<file path="src/rtl/pg_gen_stage.sv">
// ============================================================================
// Module      : pg_gen_stage
// Description : Registered propagate/generate front end for the add/sub
//               datapath. A 2-entry skid buffer sits between the source and the carry chain.
// Revision    : 1.0 - initial release
// ============================================================================
`default_nettype none

module pg_gen_stage #(
    parameter int WIDTH = 8
) (
    input  logic             clk,
    input  logic             rst,
    input  logic             in_valid,
    output logic             in_ready,
    input  logic [WIDTH-1:0] a,
    input  logic [WIDTH-1:0] b,
    input  logic             sub,
    output logic             out_valid,
    input  logic             out_ready,
    output logic [WIDTH-1:0] p,
    output logic [WIDTH-1:0] g,
    output logic             c_in,
    output logic             op_sub
);

    localparam logic [1:0] c_st_empty = 2'd0;
    localparam logic [1:0] c_st_one   = 2'd1;
    localparam logic [1:0] c_st_two   = 2'd2;

    logic [1:0]       r_state;
    logic [1:0]       w_state_nxt;
    logic [WIDTH-1:0] r_main_p, r_main_g, r_skid_p, r_skid_g;
    logic             r_main_sub, r_skid_sub;

    logic [WIDTH-1:0] w_b_eff, w_p, w_g;
    logic             w_in_acc, w_out_acc;
    logic             w_ld_main_in, w_ld_main_skid, w_ld_skid;

    // Subtraction is A + ~B + 1; the +1 travels as carry-in (== sub).
    assign w_b_eff = b ^ {WIDTH{sub}};
    assign w_p     = a ^ w_b_eff;
    assign w_g     = a & w_b_eff;

    assign out_valid = (r_state != c_st_empty);
    assign in_ready  = ~rst & (r_state != c_st_two);
    assign w_in_acc  = in_valid & in_ready;
    assign w_out_acc = out_valid & out_ready;

    assign p      = r_main_p;
    assign g      = r_main_g;
    assign c_in   = r_main_sub;
    assign op_sub = r_main_sub;

    always_comb begin
        w_state_nxt    = r_state;
        w_ld_main_in   = 1'b0;
        w_ld_main_skid = 1'b0;
        w_ld_skid      = 1'b0;
        case (r_state)
            c_st_empty: begin
                if (w_in_acc) begin
                    w_ld_main_in = 1'b1;
                    w_state_nxt  = c_st_one;
                end
            end
            c_st_one: begin
                if (w_in_acc && w_out_acc) begin
                    w_ld_main_in = 1'b1;
                end else if (w_out_acc) begin
                    w_state_nxt = c_st_empty;
                end else if (w_in_acc) begin
                    w_ld_skid   = 1'b1;
                    w_state_nxt = c_st_two;
                end
            end
            c_st_two: begin
                if (w_out_acc) begin
                    w_ld_main_skid = 1'b1;
                    w_state_nxt    = c_st_one;
                end
            end
            default: w_state_nxt = c_st_empty;
        endcase
    end

    always_ff @(posedge clk or posedge rst) begin
        if (rst) begin
            r_state    <= c_st_empty;
            r_main_p   <= '0;
            r_main_g   <= '0;
            r_main_sub <= 1'b0;
            r_skid_p   <= '0;
            r_skid_g   <= '0;
            r_skid_sub <= 1'b0;
        end else begin
            r_state <= w_state_nxt;
            if (w_ld_main_in) begin
                r_main_p   <= w_p;
                r_main_g   <= w_g;
                r_main_sub <= sub;
            end else if (w_ld_main_skid) begin
                r_main_p   <= r_skid_p;
                r_main_g   <= r_skid_g;
                r_main_sub <= r_skid_sub;
            end
            if (w_ld_skid) begin
                r_skid_p   <= w_p;
                r_skid_g   <= w_g;
                r_skid_sub <= sub;
            end
        end
    end

endmodule

`default_nettype wire
</file>
<file path="config.mk">
export PLATFORM = ihp-sg13g2
export DESIGN_NAME = pg_gen_stage
export DESIGN_NICKNAME = d
export VERILOG_FILES = /design/src/rtl/pg_gen_stage.sv
export SDC_FILE = /design/constraint.sdc
export NUM_CORES = 1
export LEC_CHECK = 0
export ABC_AREA = 0
export BUFFER_PORTS_ARGS = -buffer_cell sg13g2_buf_2
export CAP_MARGIN = 20
export CORE_MARGIN = 18
export CORE_UTILIZATION = 25
export DETAILED_ROUTE_END_ITERATION = 6
export GPL_TIMING_DRIVEN = 1
export PLACE_DENSITY_LB_ADDON = 0.3
export SYNTH_ARGS = -nofsm -noshare
export SYNTH_HDL_FRONTEND = slang
export SYNTH_SLANG_ARGS = --single-unit
</file>
<file path="constraint.sdc">
create_clock -name clk -period 1.6 [get_ports clk]
set_input_delay 0.08 -clock clk [delete_from_list [all_inputs] [get_ports clk]]
set_output_delay 0.08 -clock clk [all_outputs]
set_load 0.02 [all_outputs]
</file>
# == Word level (Yosys, flattened, before mapping) ==
# Index checks and enable logic that the tools add are counted.
# totals
n_memories,0
latch_bits,0
mem_bits_rw,0
rom_bits,0
in_bits,21
register_bits,36
out_inout_bits,20
word_cells,46
# op_classes
n_bitwise,7
n_div,0
add_sub_neg,0
n_lt_le_gt_ge,0
n_eq_ne,7
multipliers,0
muxes,20
shifts,0
n_reduce_logical,5
# ops
operator,count
$mux 8,4
$xor 8x8->8,2
$mux 2,5
$mux 1,9
$and 8x8->8,1
$ne 2x2->1 const B,4
$pmux 2 s3,1
$reduce_and 4->1,1
$reduce_bool 2->1,2
$and 1x1->1,3
$ne 3x3->1 const B,1
$eq 2x1->1 const B,1
$eq 2x2->1 const B,1
$logic_not 2->1,1
$pmux 1 s2,1
$logic_and 1x1->1,1
$not 1->1,1

# == Depth between registers and ports, before layout ==
# Gate-level depths: netlist of the first run.
# depth
word_depth,7
depth_mapped,6
depth_no_buf,4

# == Worst setup path before layout of the first run ==
# No wires, ideal clock.
# synth_path
path_kind,in2reg
start,in rst
end,reg r_skid_p[0]
n_path_buf,2
setup_ps,118
t_arrival_ps,1194
slack_ps,288
required_ps,1482
stages,5
cell_sequence,inv_1 -> nand4_1 -> buf_4 -> buf_8 -> mux2_1
# synth_between
elab_chain_cells,7
word_cells_on_any_way,8
cone_classes,4 x mux; 3 x bitwise; 1 x reduce/logical
# synth_rtl
element,line_no,source
start: declaration,13,"input logic rst,"
$not 1->1 (*),46,assign in_ready = ~rst & (r_state != c_st_two);
$and 1x1->1 (*),46,
$and 1x1->1 (*),47,assign w_in_acc = in_valid & in_ready;
$mux 1,72,end else if (w_in_acc) begin
$mux 1,70,end else if (w_out_acc) begin
$mux 1 (*),68,if (w_in_acc && w_out_acc) begin
$mux 1 (*),60,case (r_state)
end signal: assignment,108,r_skid_p <= w_p;
end: declaration,33,"logic [WIDTH-1:0] r_main_p, r_main_g, r_skid_p, r_skid_g;"
# Every way passes the cells marked *; elsewhere a longest branch is shown, timed or not.
# A chain may end at the register's enable or synchronous reset.

# == Worst setup path in the final report of the first run ==
# layout_path
start,reg r_state[1]
end,reg r_main_p[6] (netlist: p[6])
# layout_between
elab_chain_cells,7
word_cells_on_any_way,16
cone_classes,3 x eq/ne; 6 x mux; 3 x bitwise; 4 x reduce/logical
# layout_rtl
element,line_no,source
start: declaration,31,logic [1:0] r_state;
start signal: assignment,89,r_state <= c_st_empty;
start signal: assignment,97,r_state <= w_state_nxt;
$ne 2x2->1,46,
$and 1x1->1,46,
$and 1x1->1,47,
$logic_and 1x1->1,68,
$mux 1,68,
$pmux 1 s2,60,
$mux 8 or $reduce_bool 2->1 (tied branches),--,
end signal: assignment,99,r_main_p <= w_p;
end signal: assignment,103,r_main_p <= r_skid_p;
end: declaration,33,
# Several ways; a longest one is shown, not always the timed one.

==> impl_metrics.toml, run 1 <==
[outcome]
status = "completed"

[die]
io_pins = 41
n_tap_cell = 0
rows = 29
die_h_um = 150
coreArea_um2 = 12400
die-area_um2 = 22500
die_x_um = 150
start_util = 0.261

[job]
cap_violations = 0

[finish]
drive_gt1_frac = 0.234
instances_no_fill = 231
fin_nets = 250
nFillCells = 847
final_cell_area_um2 = 3750
antenna_cells = 0
syn_to_final_growth_pct = 15.7

[routing]
post_drt_wl_per_cell_um = 27.0
firstDrtPassIters = 4
vias = 1296
drtAntennaViolNets = 0
postRouteWirelength_um = 6230
drt_iter0_drc = 65
routed_via_density = 5.61
drc = 0

[power]
swShare = 0.211
power_leakage_nw = 555
p_seq_frac = 0.653
p_comb_frac = 0.180
internal-power_w = 0.00201
clockPowerShare = 0.167
power.switching_w = 0.000540
p_per_area_nw_per_um2 = 681
vdd_drop_max_v = 0.00486

[logic_synthesis]
ys_ff_latch = 36
synthesis.nets = 194
synthMuxAreaShare = 0.112
avgSynthCellArea_um2 = 18.8
synthXorXnorAreaFrac = 0.0715
synth_comb_area_leader = "simple AND/OR/NAND/NOR gates"
synth_compound_area_frac = 0.0503
synth_area_um2 = 3250
synth_seq_area_share = 0.543
yosysWarnings = 1
synthDistinctLibCells = 23
syn_inst = 173
synth_simple_gate_area_frac = 0.179

[place]
dp_hpwl_um = 5010
dp_worst_setup_slack_ns = 0.341
place_area_um2 = 3600
port-buffer-count = 40
dp.cells = 218
place_congestion = 0.539

[clocking]
clock-sinks = 36
cts_resized = 0
clk_pin_slew_ns = 0.04
h-tree-depth = 3
cts.path.max_buffers = 2
cts_tree = "done"
postCtsSetupRepairBufs = 0
numCtsBuffers = 9
clk_latency_ns = 0.23
hold_buffers = 0
cts-root-buf = "buf_4"

[setup_path]
worstPathMaxFanout = 8
max_stage_delay_ns = 0.42
cp_top_family = "simple AND/OR/NAND/NOR gates"
crit_chain = "nand3b_1 -> buf_2 -> buf_1 -> nand3_1 -> nand3_1"
worst_setup_path_start_kind = "flip-flop"
criticalPathCategory = "flip-flop to flip-flop"
crit_buf_inv = 2
cp_common_cell = "nand3_1"
slowest_stage = "nand3b_1"
endpoint_kind = "flip-flop"
cp.required_ns = 1.70
arrival_ns = 1.39

[timing]
finalHoldViolations = 0
rsz0062_at_grt = "false"
min_period_over_period = 0.805
tns_ns = 0
max_freq_mhz = 776
whs_ns = 0.0570
worst_slew_pin_slew_ns = 0.443
slew_headroom = 0.824
fin_crit_ns = 1.29
fin_worst_skew_ns = 0.00590
finalSetupViolCount = 0
worst_slack_ns = 0.312
drv_fanout = 0
slew_viol_final = 0

[grt]
grt.overflow.total = 0
grt_first_pass_wirelength_um = 9530
grt_max_degree = 9
antenna_found_initial = 0
track_usage = 0.0402
grt_pass1_vias = 1486

[hold_path]
holdCritPathClass = "input pin to flip-flop"
[metrics by stage]
stage | total power [W] | util
6_report | 0.00256 | 0.302
5_1_grt | 0.00269 | 0.302
4_1_cts | 0.00258 | 0.302
3_5_place_dp | 0.00216 | 0.290
3_3_place_gp | 0.00216 | 0.290
2_1_floorplan | 0.00197 | -
[layer usage]
layer | part of all wire | wire, µm | GRT usage | vias to the layer above
Metal2 | 0.46 | 2880 | 0.0843 | 572
Metal4 | 0.0055 | 34 | 0 | 0
Metal3 | 0.53 | 3310 | 0.0770 | 6
Metal5 | 0 | 0 | 0 | -
Metal1 | - | - | - | 718
[tightest hold or removal path: stages]
cell and delay (ns):
buf_2 0.06, nand2_1 0.05, o21ai_1 0.05
[cells in the mapped netlist]
cell type | instances | area share
or2_1 | 1 | 0.0028
nor2b_1 | 1 | 0.0028
nand3b_1 | 1 | 0.0039
mux2_1 | 20 | 0.11
inv_1 | 2 | 0.0034
a21oi_1 | 1 | 0.0028
or3_1 | 1 | 0.0039
buf_2 | 4 | 0.011
buf_4 | 4 | 0.018
nand2_1 | 42 | 0.094
dfrbpq_1 | 36 | 0.54
buf_1 | 2 | 0.0045
nand4_1 | 1 | 0.0034
buf_8 | 1 | 0.0073
nand2b_1 | 1 | 0.0028
nand2b_2 | 1 | 0.0045
nor2_1 | 2 | 0.0045
xor2_1 | 16 | 0.072
o21ai_1 | 17 | 0.048
nor3_2 | 1 | 0.0050
nor2b_2 | 1 | 0.0039
and2_1 | 1 | 0.0028
nand3_1 | 16 | 0.045
[placed cells by master, fill, tap and decap left out, drive strengths merged]
master  count
o21ai      17
nor2b       2
nand3b      1
buf        65
or3         1
nor3        1
nand3      16
xor2       16
and2        1
dfrbpq     36
mux2       20
nand2      42
a21oi       1
nand4       1
nor2        2
inv         6
or2         1
nand2b      2
[power groups by stage]
stage          Combinational (W)  Clock (W)  Sequential, W
6_report                0.000460   0.000427        0.00167
5_1_grt                 0.000512   0.000477        0.00170
4_1_cts                 0.000472   0.000438        0.00167
3_5_place_dp            0.000471          0        0.00169
3_3_place_gp            0.000468          0        0.00169
2_1_floorplan           0.000252          0        0.00171
[worst paths after layout]
check                       startpoint           to  slack (ns)  cells past startpoint
max                         r_state[1]         p[6]        0.31                      5
min                               a[3]         g[3]        0.06                      3
max reg2reg                 r_state[1]         p[6]        0.31                      5
min reg2reg                r_skid_g[0]  r_skid_g[0]        0.29                      2
max in group asynchronous          rst         c_in        0.89                      4
min in group asynchronous          rst  r_skid_p[3]        0.18                      2
[layout make-up]
class | instances | area, µm² | area share
sequential | 36 | 1760 | 0.470
multi-input combinational | 124 | 1340 | 0.357
timing repair buffer | 56 | 488 | 0.130
clock buffer | 9 | 131 | 0.0348
clock inverter | 4 | 21.8 | 0.00580
inverter | 2 | 10.9 | 0.00290
[flip-flops by register name, summed over array words and instances (netlist names)]
signal      cells
r_skid_g        8
c_in            1
r_skid_p        8
r_skid_sub      1
p               8
g               8
r_state         2
[cell families after synthesis]
group           Yosys count
flops                    36
simple gates             70
buf+inv                  13
mux                      20
compound gates           18
xor+xnor                 16
Note: power is estimated with default switching activity, not from simulation.
==> run 2, diff against run 1 <==
--- a/config.mk
+++ b/config.mk
@@ -5,7 +5,7 @@
 export SDC_FILE = /design/constraint.sdc
 export NUM_CORES = 1
 export LEC_CHECK = 0
-export ABC_AREA = 0
+export ABC_AREA = 1
 export BUFFER_PORTS_ARGS = -buffer_cell sg13g2_buf_2
 export CAP_MARGIN = 20
 export CORE_MARGIN = 18
==> constraint.sdc (replaced) <==
create_clock -name clk -period 1.2 [get_ports clk]
set_input_delay 0.06 -clock clk [delete_from_list [all_inputs] [get_ports clk]]
set_output_delay 0.06 -clock clk [all_outputs]
set_load 0.02 [all_outputs]
==> impl_metrics.toml, run 2 <==
[outcome]
status = "completed"

[logic_synthesis]
synth_top_cell_by_area = "dfrbpq_1"
synth-main-ff-cell = "dfrbpq_1"
yosysWarnings = 1
synth_top_cell_area_share = 0.504
yosysMostFrequentCell = "nand2_1"
ys_ff_latch = 36
synth_common_cells = "140 x nand2_1, 36 x dfrbpq_1, 21 x inv_1"
synth_area_um2 = 3500
synthesis.nets = 287
avgSynthCellArea_um2 = 13.2
synth_seq_area_share = 0.504
synthDistinctLibCells = 16
synthTopCellsByArea = "dfrbpq_1 50%, nand2_1 29%, a21oi_1 4.7%, nor2_1 3.9%, inv_1 3.3%"
syn_inst = 266

[clocking]
cts.path.max_buffers = 2
numCtsBuffers = 9
clk_latency_ns = 0.23
clock-sinks = 36
h-tree-depth = 3
clk_pin_slew_ns = 0.04
cts_tree = "done"
cts-root-buf = "buf_4"

[grt]
grt_max_degree = 9
grt.overflow.total = 0
grt_pass1_vias = 1802
track_usage = 0.0416
grt_first_pass_wirelength_um = 11000
antenna_found_initial = 0

[routing]
drtAntennaViolNets = 0
drc = 0
firstDrtPassIters = 4
drt_iter0_drc = 60
routed_via_density = 5.28
post_drt_wl_per_cell_um = 21.2
postRouteWirelength_um = 7140
vias = 1774

[place]
place_area_um2 = 4020
dp.cells = 320
dp_hpwl_um = 5720
port-buffer-count = 40
place_congestion = 0.471

[setup_path]
ff2ff_setup_slack_ns = 0.09
arrival_ns = 1.22
timing.rr.end = "g[0]"
worst_setup_path_start_kind = "flip-flop"
worst-r2r-cell-count = 10
endpoint_kind = "flip-flop"
criticalPathCategory = "flip-flop to flip-flop"
worstPathMaxFanout = 8
r2r-start = "r_state[0]"
cp.required_ns = 1.31

[hold_path]
hold_start = "a[5]"
whs_path_depth = 3
holdCritPathClass = "input pin to flip-flop"
holdPathEnd = "r_skid_g[5]"

[finish]
final_common_cell = "nand2_1"
fin_nets = 355
drive_gt1_frac = 0.199
multi_input_area_um2 = 1530
final_cell_area_um2 = 4210
nFillCells = 945
seqCellArea_um2 = 1760
mostFrequentLayoutCells = "140 x nand2_1, 43 x buf_2, 36 x dfrbpq_1"
syn_to_final_growth_pct = 20.5
instances_no_fill = 336
antenna_cells = 0

[timing]
max_freq_mhz = 903
fin_worst_skew_ns = 0.00443
slew_headroom = 0.907
fin_crit_ns = 1.11
rsz0062_at_grt = "false"
drv_fanout = 0
whs_ns = 0.0562
slew_viol_final = 0
worst_slew_pin_slew_ns = 0.233
min_period_over_period = 0.923
finalHoldViolations = 0
finalSetupViolCount = 0

[die]
n_tap_cell = 0
rows = 31
io_pins = 41
coreArea_um2 = 13800
die_x_um = 154
start_util = 0.254
die-area_um2 = 23800
die_h_um = 154

[job]
cap_violations = 0

[power]
p_per_area_nw_per_um2 = 811
vdd_drop_max_v = 0.00757
power_leakage_nw = 616
[run 2: cells by family (layout without fill, tap and decap cells)]
| logic type | Yosys count | after routing | share of synthesized area |
|---|---|---|---|
| flip-flops | 36 | 36 | 0.504 |
| AO/OA/AOI/OAI | 20 | 20 | 0.0529 |
| AND/OR/NAND/NOR | 178 | 178 | 0.382 |
| buffers and inverters | 32 | 102 | 0.0607 |
[run 2: how the worst max path moves through the flow]
| stage | startpoint | end | cells after the start |
|---|---|---|---|
| CTS | r_state[0] | r_skid_p[7] | 9 |
| global placement | r_state[1] | g[0] | 8 |
| floorplan | rst | g[4] | 7 |
| detailed placement | r_state[0] | r_skid_p[4] | 8 |
| finish | r_state[0] | g[0] | 10 |
| global route | r_state[0] | p[0] | 10 |
[run 2: layer usage]
metal,wire [µm],share of wire,GRT usage
Metal2,3730,0.52,0.0927
Metal3,3400,0.48,0.0752
Metal4,6,0.00084,0
Metal5,0,0,0
[run 2: what timing repair did]
item                       in CTS  in global routing
hold buffers                    0                  0
setup endpoints to repair       9                 11
gates resized for setup         0                  1
pin swaps                       1                  0
setup buffers                   2                  1
[run 2: layout make-up]
class | count | area share
Clock inverter | 4 | 0.00517
Clock buffer | 9 | 0.0310
Timing Repair Buffer | 66 | 0.152
Inverter | 23 | 0.0310
Sequential cell | 36 | 0.418
Multi-Input combinational cell | 198 | 0.363
[run 2: stage by stage]
step           setup TNS [ns]  utilization  power [W]  worst slack, ns
6_report                    0        0.306    0.00342           0.0928
5_1_grt                     0        0.306    0.00359          0.00655
4_1_cts                     0        0.305    0.00346           0.0654
3_5_place_dp         -0.00111        0.292    0.00288         -0.00111
3_3_place_gp                0        0.290    0.00287            0.108
2_1_floorplan               0            -    0.00260           0.0495
[run 2: critical path, stage by stage, from the launching register on]
cell,delay (ns)
dfrbpq_1,0.22
inv_2,0.05
nand2_2,0.04
nand3_1,0.12
buf_1,0.12
nor2_2,0.12
buf_8,0.12
buf_8,0.08
nand2_1,0.05
nand2_1,0.05
nand2_1,0.04
[run 2: power by group]
part	total [W]	switching, W	internal, W
logic	0.000627	0.000365	0.000262
registers	0.00222	0.000123	0.00210
clock network	0.000569	0.000284	0.000284
total	0.00342	0.000771	0.00265
==> run 3, diff against run 2 <==
--- a/config.mk
+++ b/config.mk
@@ -8,7 +8,7 @@
 export ABC_AREA = 1
 export BUFFER_PORTS_ARGS = -buffer_cell sg13g2_buf_2
 export CAP_MARGIN = 20
-export CORE_MARGIN = 18
+export CORE_MARGIN = 20
 export CORE_UTILIZATION = 25
 export DETAILED_ROUTE_END_ITERATION = 6
 export GPL_TIMING_DRIVEN = 1
==> impl_metrics.toml, run 3 (same netlist as run 2, synthesis figures left out) <==
[place]
place_congestion = 0.494
dp_worst_setup_slack_ns = 0.112
dp_hpwl_um = 5930
dp.cells = 323
port-buffer-count = 40

[hold_path]
holdCritPathClass = "input pin to flip-flop"

[setup_path]
cp.required_ns = 1.31
crit_buf_inv = 3
criticalPathCategory = "flip-flop to flip-flop"
crit_chain = "inv_2 -> nand2_2 -> nand3_1 -> buf_4 -> nor2_2 -> nor2_2 -> buf_4 -> nand2_1 -> nand2_1"
slowest_stage = "dfrbpq_1"
arrival_ns = 1.18
cp_top_family = "simple AND/OR/NAND/NOR gates"
worstPathMaxFanout = 7
endpoint_kind = "flip-flop"
max_stage_delay_ns = 0.21
worst_setup_path_start_kind = "flip-flop"
ff2ff_setup_slack_ns = 0.13

[finish]
syn_to_final_growth_pct = 20.1
drive_gt1_frac = 0.201
fin_nets = 357
nFillCells = 922
mostFrequentLayoutCells = "140 x nand2_1, 43 x buf_2, 36 x dfrbpq_1"
final_common_cell = "nand2_1"
instances_no_fill = 338
multi_input_area_um2 = 1530
seqCellArea_um2 = 1760
antenna_cells = 0

[timing]
fin_crit_ns = 1.07
fin_worst_skew_ns = 0.00542
slew_headroom = 0.905
finalHoldViolations = 0
min_period_over_period = 0.892
tns_ns = 0
worst_slew_pin_slew_ns = 0.238
max_freq_mhz = 934
finalSetupViolCount = 0
worst_slack_ns = 0.129
slew_viol_final = 0
rsz0062_at_grt = "false"
drv_fanout = 0

[routing]
vias = 1746
drt_iter0_drc = 53
firstDrtPassIters = 4
metal4_length_um = 21
postRouteWirelength_um = 7500
metal3_length_um = 3600
drc = 0
drtAntennaViolNets = 0
post_drt_wl_per_cell_um = 22.2
wl_metal2_um = 3880
routed_via_density = 5.17

[die]
die_x_um = 158
rows = 30
die_h_um = 158
io_pins = 41
start_util = 0.261
coreArea_um2 = 13400
die-area_um2 = 25100
n_tap_cell = 0

[clocking]
h-tree-depth = 3
clk_latency_ns = 0.23
clock-sinks = 36
clk_pin_slew_ns = 0.04
cts.path.max_buffers = 2
numCtsBuffers = 9
cts-root-buf = "buf_4"
cts_tree = "done"
hold_buffers = 0

[power]
vdd_drop_max_v = 0.0159
p_per_area_nw_per_um2 = 813
power_leakage_nw = 589

[grt]
grt_pass1_vias = 1861
grt.overflow.total = 0
grt_first_pass_wirelength_um = 11700
track_usage = 0.0430
grt_max_degree = 9
antenna_found_initial = 0

[job]
cap_violations = 0

[outcome]
status = "completed"
## run 3: cell count changes in the layout (fill, tap and decap cells not counted)
cell / before / now
buf_4: 9 / 14
buf_8: 5 / 1
buf_1: 18 / 19
## run 3: tightest hold or removal path, delay by kind of cell
kind,cells,cell delay (ns)
simple gates,1,0.07
buf+inv,1,0.06
compound gates,1,0.07
## run 3: timing repair
action,CTS,global route
setup endpoints to repair,0,9
setup buffers,0,2
resized for setup,0,1
## run 3: area by class of cell
cell class	count	share of cell area
clock buffers	9	0.0311
clock inverters	4	0.00518
inverters	23	0.0311
multi-input cells	198	0.364
flip-flops and latches	36	0.420
repair buffers	68	0.149
## run 3: power breakdown
group | internal [W] | switching [W] | total [W]
sequential | 0.00210 | 0.000118 | 0.00222
combinational | 0.000259 | 0.000367 | 0.000626
clock | 0.000284 | 0.000289 | 0.000574
total | 0.00264 | 0.000774 | 0.00342
## run 3: path summary, 6_finish.rpt
| check | from | endpoint | depth (start not counted) |
|---|---|---|---|
| setup / recovery | r_state[0] | p[5] | 9 |
| hold / removal | a[7] | r_skid_g[7] | 3 |
| setup reg to reg | r_state[0] | p[5] | 9 |
| hold reg to reg | g[6] | g[6] | 2 |
| max in group asynchronous | rst | p[4] | 4 |
| min in group asynchronous | rst | p[2] | 2 |
## run 3: through the flow
| stage | hold slack [ns] | cell area (µm²) | utilization | total power (W) |
|---|---|---|---|---|
| 2_1_floorplan | 0.178 | 3500 | - | 0.00260 |
| 3_3_place_gp | 0.281 | 4020 | 0.300 | 0.00286 |
| 3_5_place_dp | 0.283 | 4020 | 0.300 | 0.00288 |
| 4_1_cts | 0.0464 | 4170 | 0.312 | 0.00345 |
| 5_1_grt | 0.0495 | 4200 | 0.314 | 0.00359 |
| 6_report | 0.0548 | 4200 | 0.314 | 0.00342 |
## run 3: metal layers
layer,part of all wire,up-vias,global-route usage
Metal5,0,-,0
Metal4,0.0028,0,0
Metal3,0.48,10,0.0729
Metal2,0.52,754,0.102
Metal1,-,982,-
